File: src/rtl/ppu_oam_dma.sv
// OAM DMA engine: copies a 160-byte source page into the PPU's
// 16-bit OAM, one byte per M-cycle, packing byte pairs into words.
module ppu_oam_dma #(
  parameter int BYTES           = 160,
  parameter int CYCLES_PER_BYTE = 4
) (
  input  logic        i_clk,
  input  logic        i_rst,
  input  logic        i_reg_write,
  input  logic [7:0]  i_reg_d_wr,
  output logic [7:0]  o_reg_d_rd,
  output logic        o_dma_active,
  output logic [15:0] o_dma_src_addr,
  input  logic [7:0]  i_dma_d_in,
  output logic [6:0]  o_oam_addr,
  output logic [15:0] o_oam_d_wr,
  output logic        o_oam_write
);

  localparam int PW =
    (CYCLES_PER_BYTE > 1) ? $clog2(CYCLES_PER_BYTE) : 1;
  localparam logic [PW-1:0] PH_LAST = PW'(CYCLES_PER_BYTE - 1);
  localparam logic [7:0]    B_LAST  = 8'(BYTES - 1);

  typedef enum logic [1:0] {
    S_IDLE,
    S_START,
    S_XFER,
    S_FLUSH
  } state_t;

  state_t        r_state, w_state_n;
  logic [PW-1:0] r_phase, w_phase_n;
  logic [7:0]    r_byte_idx, w_idx_n;
  logic [7:0]    r_page, w_page_n;
  logic [7:0]    r_low, w_low_n;
  logic [7:0]    r_reg_d_rd, w_rd_n;
  logic          r_oam_write, w_wr_n;
  logic [6:0]    r_oam_addr, w_oaddr_n;
  logic [15:0]   r_oam_d_wr, w_odata_n;
  logic [7:0]    w_page_eff;

  // Echo RAM pages E0-FF fold back onto C0-DF.
  assign w_page_eff = (r_page >= 8'hE0) ? (r_page - 8'h20) : r_page;

  assign o_reg_d_rd     = r_reg_d_rd;
  assign o_dma_src_addr = {w_page_eff, r_byte_idx};
  assign o_dma_active   = (r_state == S_XFER) || (r_state == S_FLUSH);
  assign o_oam_addr     = r_oam_addr;
  assign o_oam_d_wr     = r_oam_d_wr;
  assign o_oam_write    = r_oam_write;

  // Next-state: a register write restarts from any state.
  always_comb begin
    w_state_n = r_state;
    w_phase_n = r_phase;
    w_idx_n   = r_byte_idx;
    w_page_n  = r_page;
    w_low_n   = r_low;
    w_rd_n    = r_reg_d_rd;
    w_wr_n    = 1'b0;
    w_oaddr_n = r_oam_addr;
    w_odata_n = r_oam_d_wr;
    if (i_reg_write) begin
      w_state_n = S_START;
      w_phase_n = '0;
      w_idx_n   = 8'h00;
      w_page_n  = i_reg_d_wr;
      w_rd_n    = i_reg_d_wr;
      w_low_n   = 8'h00;
    end else begin
      unique case (r_state)
        S_IDLE: begin
        end
        S_START: begin
          if (r_phase == PH_LAST) begin
            w_state_n = S_XFER;
            w_phase_n = '0;
            w_idx_n   = 8'h00;
          end else begin
            w_phase_n = r_phase + 1'b1;
          end
        end
        S_XFER: begin
          if (r_phase == PH_LAST) begin
            w_phase_n = '0;
            if (!r_byte_idx[0]) begin
              w_low_n = i_dma_d_in;
            end else begin
              w_wr_n    = 1'b1;
              w_oaddr_n = r_byte_idx[7:1];
              w_odata_n = {i_dma_d_in, r_low};
            end
            if (r_byte_idx == B_LAST) begin
              w_state_n = S_FLUSH;
            end else begin
              w_idx_n = r_byte_idx + 8'h01;
            end
          end else begin
            w_phase_n = r_phase + 1'b1;
          end
        end
        S_FLUSH: begin
          w_state_n = S_IDLE;
          w_idx_n   = 8'h00;
        end
        default: begin
          w_state_n = S_IDLE;
        end
      endcase
    end
  end

  // State and datapath registers with synchronous reset.
  always_ff @(posedge i_clk) begin
    if (i_rst) begin
      r_state     <= S_IDLE;
      r_phase     <= '0;
      r_byte_idx  <= 8'h00;
      r_page      <= 8'h00;
      r_low       <= 8'h00;
      r_reg_d_rd  <= 8'hFF;
      r_oam_write <= 1'b0;
      r_oam_addr  <= 7'h00;
      r_oam_d_wr  <= 16'h0000;
    end else begin
      r_state     <= w_state_n;
      r_phase     <= w_phase_n;
      r_byte_idx  <= w_idx_n;
      r_page      <= w_page_n;
      r_low       <= w_low_n;
      r_reg_d_rd  <= w_rd_n;
      r_oam_write <= w_wr_n;
      r_oam_addr  <= w_oaddr_n;
      r_oam_d_wr  <= w_odata_n;
    end
  end

endmodule
File: config.mk
export PLATFORM = ihp-sg13g2
export DESIGN_NAME = ppu_oam_dma
export DESIGN_NICKNAME = d
export VERILOG_FILES = /design/src/rtl/ppu_oam_dma.sv
export SDC_FILE = /design/constraint.sdc
export NUM_CORES = 1
export LEC_CHECK = 0
export BUFFER_PORTS_ARGS = -buffer_cell sg13g2_buf_2
export CAP_MARGIN = 10
export CORE_MARGIN = 22
export CORE_UTILIZATION = 42
export CTS_CLUSTER_DIAMETER = 30
export DETAILED_ROUTE_END_ITERATION = 8
export PLACE_DENSITY = 0.74
export SKIP_CTS_REPAIR_TIMING = 1
export SLEW_MARGIN = 0
export SYNTH_ARGS = -nofsm -noshare
export SYNTH_HDL_FRONTEND = slang
export SYNTH_SLANG_ARGS = --single-unit
File: constraint.sdc
create_clock -name i_clk -period 1.1 [get_ports i_clk]
set_input_delay 0.055 -clock i_clk [delete_from_list [all_inputs] [get_ports i_clk]]
set_output_delay 0.055 -clock i_clk [all_outputs]
set_load 0.02 [all_outputs]
Yosys cells after proc, flatten, opt, wreduce, memory -nomap -nowiden
Cells that the tools add are included.
- multiply operators: 0
- bitwise logic cells: 4
- shift operators: 0
- div/mod/pow operators: 0
- multiplexer cells: 12
- $lt $le $gt $ge: 1
- equal/unequal tests: 12
- add/subtract/negate cells: 3
- reductions and logical operators: 11
- operators with widths (kind ; number):
    $mux 8 ; 4
    $pmux 8 s3 ; 1
    $reduce_and 4->1 ; 4
    $add 8x1->8 const B ; 1
    $eq 8x8->1 const B ; 1
    $ge 8x8->1 const B ; 1
    $mux 2 ; 4
    $sub 8x6->8 const B ; 1
    $eq 2x2->1 const B ; 3
    $ne 3x2->1 const B ; 2
    $pmux 2 s3 ; 1
    $ne 2x1->1 const B ; 2
    $ne 2x2->1 const B ; 2
    $not 1->1 ; 4
    $reduce_bool 4->1 ; 1
    $reduce_or 2->1 ; 2
    $reduce_or 4->1 ; 1
    $ne 3x3->1 const B ; 1
    $reduce_and 3->1 ; 1
    $reduce_bool 3->1 ; 1
    $add 2x1->2 const B ; 1
    $eq 2x1->1 const B ; 1
    $mux 1 ; 2
    $logic_or 1x1->1 ; 1
- input port bits: 19
- bits in read-only memories: 0
- latch bits: 0
- bits in registers: 60
- memories kept: 0
- RAM bits: 0

Depth between registers and ports, before layout
- word-level depth: 5
- depth in mapped cells: 7
- depth with buffers taken out: 4

Least setup slack after synthesis
OpenSTA, ideal clock, no wires.
- path kind: reg-to-reg
- start point: register r_byte_idx[0]
- end point: register r_byte_idx[7]
- cell stages (with the launch flop): 5
- slack: -61 ps
- data arrival time: 1037 ps
- period minus slack after synthesis: 1161 ps
- required time: 976 ps
- library setup time: 124 ps
- cells stage by stage: dfrbpq_1 > nand4_1 > or4_1 > or3_1 > a21oi_1
- cells in the longest elaborated chain, start to end: 4
- ends and longest elaborated chain (item ; RTL line ; text):
    start, declared ; 34 ; logic [7:0] r_byte_idx, w_idx_n;
    start signal, assigned ; 129 ; r_byte_idx <= w_idx_n;
    $add 8x1->8 ; 97 ; w_idx_n = r_byte_idx + 8'h01;
    $mux 8 ; 94 ; if (r_byte_idx == B_LAST) begin
    $mux 8 ; 85 ; if (r_phase == PH_LAST) begin
    $pmux 8 s3 ; 72 ; unique case (r_state)
Parallel ways exist; a longest one is shown, timed or not. The select of a mux whose other input is x is not followed.
A chain may end at the register's enable or synchronous reset.

Worst setup path after layout
- start point: register r_byte_idx[2]
- end point: register r_byte_idx[7]
The elaborated chain is that of the path after synthesis.

==> summary.md <==
| Metric | Value |
|---|---|
| Outcome | complete, but fails checks |
| Failing checks | fanout limit |
| Max_slew headroom | 89.34% |
| FILL cells | 603 |
| Power Internal | 4295 uW |
| Antenna viol nets, final | 0 |
| Clock Pin Slew Worst Setup and Hold Paths | 30 ps |
| Family with the most delay on the worst path | simple AND/OR/NAND/NOR gates |
| GRT Util Overall | 5.787% |
| Initial antenna violation count | 0 |
| Final Max Tran Viols | 0 |
| Area Growth Syn to Fin | 38.77% |
| CP max-delay cell | or4_1 |
| Num CTS Buffers | 17 |
| N_taps | 0 |
| Worst-skew pair later-pin latency | 330 ps |
| DR WL/cell | 20.69 um |
| Reg2reg end | r_byte_idx[7] |
| Comb pwr share | 4.4% |
| Wire length on Metal2 | 5751 um |
| Vias per cell | 5.017 |
| Final Setup Violations | 0 |
| Sequential-to-total area share from yosys stat | 59.08% |
| Area leader, netlist | dfrbpq_1 |
| R2R setup slack | 50 ps |
| Vias in the first global route | 2,400 |
| CTS Sinks | 60 |
| Final worst setup slack | 48.71 ps |
| Min-delay worst type | input pin to register |
| Routed length on Metal3 | 3915 um |
| Placed Instance Area | 6087 um2 |
| PwrDens | 738.1 nW/um2 |
| Largest net degree at the start of global routing | 17 |
| Clk buf depth | 2 |
| Yosys warns | 1 |
| Critical path, cell by cell | nand4_1 -> or4_1 -> or3_1 -> a21oi_2 |
| DR iter-0 viols | 94 |
| Worst Clk Skew | 7.925 ps |
| Max-cap violation count | 0 |
| Actual slew at the worst max-slew pin | 267.3 ps |
| Worst path required time | 1310 ps |
| H-tree levels | 4 |
| Flop and latch count out of synthesis | 60 |
| Core Box Area | 11,480 um2 |
| Critical Path Start Type | register |
| Post-Place Setup Slack | 29.00 ps |
| Synth area leaders | dfrbpq_1 59%, nand2b_1 9.3%, a21oi_1 8.8% |
| Vias | 2,383 |
| Critical Path Start | r_byte_idx[2] |
| Worst hold start | i_rst |
| Total Wirelength | 9826 um |
| Fin area | 6904 um2 |
| Min Tclk post-route | 1051 ps |
| Port-buffer cells | 67 |
| Die Ht | 152.8 um |
| Crit Path Class | register to register |
| Part of the cycle the worst path needs | 95.57% |
| CTS tree | built |
| Sequential fraction of design power | 58.6% |
| Max-fanout violation count | 1 |
| Syn_area_per_cell | 17.21 um2 |
| Fmax | 0.9512 GHz |
| Ant. Diodes | 0 |
| Signal arrival time at the worst endpoint | 1260 ps |
| CP endpoint | r_byte_idx[7] |
| First-pass GRT wire length | 15,020 um |
| Cell count after synthesis | 289 |
| Sequential Area | 2948 um2 |
| R2R cell count | 4 |
| Die W | 152.8 um |
| Cell count along the critical path | 4 |
| Setup TNS | 0 ps |
| Buf/Inv on CP | 0 |
| P_leak | 0.3267 uW |
| Critical Path Max Stage Delay | 290 ps |
| Worst Path Max Fanout | 6 |
| Synth top area share | 59.08% |
| Count of different cell masters after synthesis | 25 |
| Initial Util | 43.33% |
| Max VDD drop | 11.89 mV |
| Post-Synthesis Cell Area | 4975 um2 |
| Die area | 23,360 um2 |
| P_sw | 800.6 uW |
| Ratio of cells with drive above 1 in the final layout | 21.89% |
| Detail Route Metal4 WL | 159 um |
| Gr ovfl total | 0 |
| Gpl congestion | 0.5120 |
| Multi-input gate area | 1827 um2 |
| Crit. End Element | register |
| FF-to-FF Start | r_byte_idx[2] |
| RSZ-0062 raised after global routing | yes |
| Sw frac | 15.71% |
| Drt first pass iters | 4 |
| Dpl hpwl | 7497 um |
| Row cnt | 28 |
| Clk root buf | buf_4 |
| Final Hold Viols | 0 |
| DRC viols | 0 |
| I/O pin count | 68 |
| Final nets | 481 |
| Clock power share | 37.0% |
## worst min path at each step
stage / cells after the start / endpoint / slack [ps]
final: 3 / r_page[3] / 270
after global routing: 4 / r_page[6] / 270
after CTS: 3 / r_low[4] / -110
after detailed placement: 3 / r_low[4] / 240
after global placement: 3 / o_oam_d_wr[15] / 240
after floorplan: 2 / o_oam_d_wr[10] / 160
## registers in the layout, summed over array words and instances (netlist names)
signal       flops
o_oam_addr       7
o_oam_d_wr      16
o_oam_write      1
o_reg_d_rd       8
r_byte_idx       8
r_low            8
r_page           8
r_phase          2
r_state          2
## worst register-to-register path, stage delays in order, from the launching register on
cell and delay [ps]:
dfrbpq_2 210, nand4_1 200, or4_1 290, or3_1 170, a21oi_2 70
## cells in the final DEF, fill, tap and decap left out, drive strengths merged, types with 2 or more instances in the layout
cell type	netlist	final
nor2	8	8
buf	24	129
nand2b	51	51
inv	6	10
dfrbpq	60	60
a21oi	48	48
nor3	11	11
nor2b	4	4
nand4	2	2
or2	2	2
or4	2	2
or3	2	2
o21ai	5	5
dlygate4sd3	0	18
and3	2	2
nor4	4	4
tiehi	1	60
nand2	45	45
nand3b	8	8
## routing by layer
metal   up-vias  global-route usage [%]  share of wire (%)
Metal1     1303                       -                  -
Metal2     1044                   15.44                 59
Metal3       36                   8.544                 40
Metal4        0                       0                1.6
Metal5        -                       0                  0
## cells in the mapped netlist (all sizes together)
library cell / count
nor4: 4
or4: 2
nor2: 8
nor3: 11
buf: 24
a21oi: 48
or2: 2
inv: 6
xnor2: 1
o21ai: 5
or3: 2
tiehi: 1
a22oi: 1
nor2b: 4
a21o: 1
nand3b: 8
nand2b: 51
nand4: 2
dfrbpq: 60
and3: 2
nand2: 45
xor2: 1
## cells by family after synthesis
group,count (synthesis),share of synthesized area [%]
simple gates,141,25.67
xor+xnor,2,0.5835
flops,60,59.08
buf+inv,30,4.376
other cells,1,0.1459
compound gates,55,10.14
## stage by stage
stage	power [uW]	hold slack [ps]	util [%]	cells
after floorplan	3123	160.8	-	348
after detailed placement	3197	239.2	53.02	424
final	5096	270.3	60.13	475
after CTS	5090	-112.9	57.32	456
after global placement	3193	235.7	53.02	424
after global routing	5259	269.3	60.13	475
## power groups by stage
stage | logic [uW] | clock network [uW] | registers [uW]
after CTS | 183 | 1920 | 2980
after detailed placement | 183 | 0 | 3010
after global placement | 181 | 0 | 3010
after global routing | 251 | 2020 | 2990
after floorplan | 99.7 | 0 | 3020
final | 226 | 1880 | 2990
## area by class of cell
class | count | share of cell area [%]
clock buffer | 28 | 6.833
tie | 60 | 6.307
timing repair buffer | 119 | 16.90
multi-input combinational | 198 | 26.47
sequential | 60 | 42.71
inverter | 6 | 0.4731
clock inverter | 4 | 0.3154
Power figures use the tool's default switching activity.
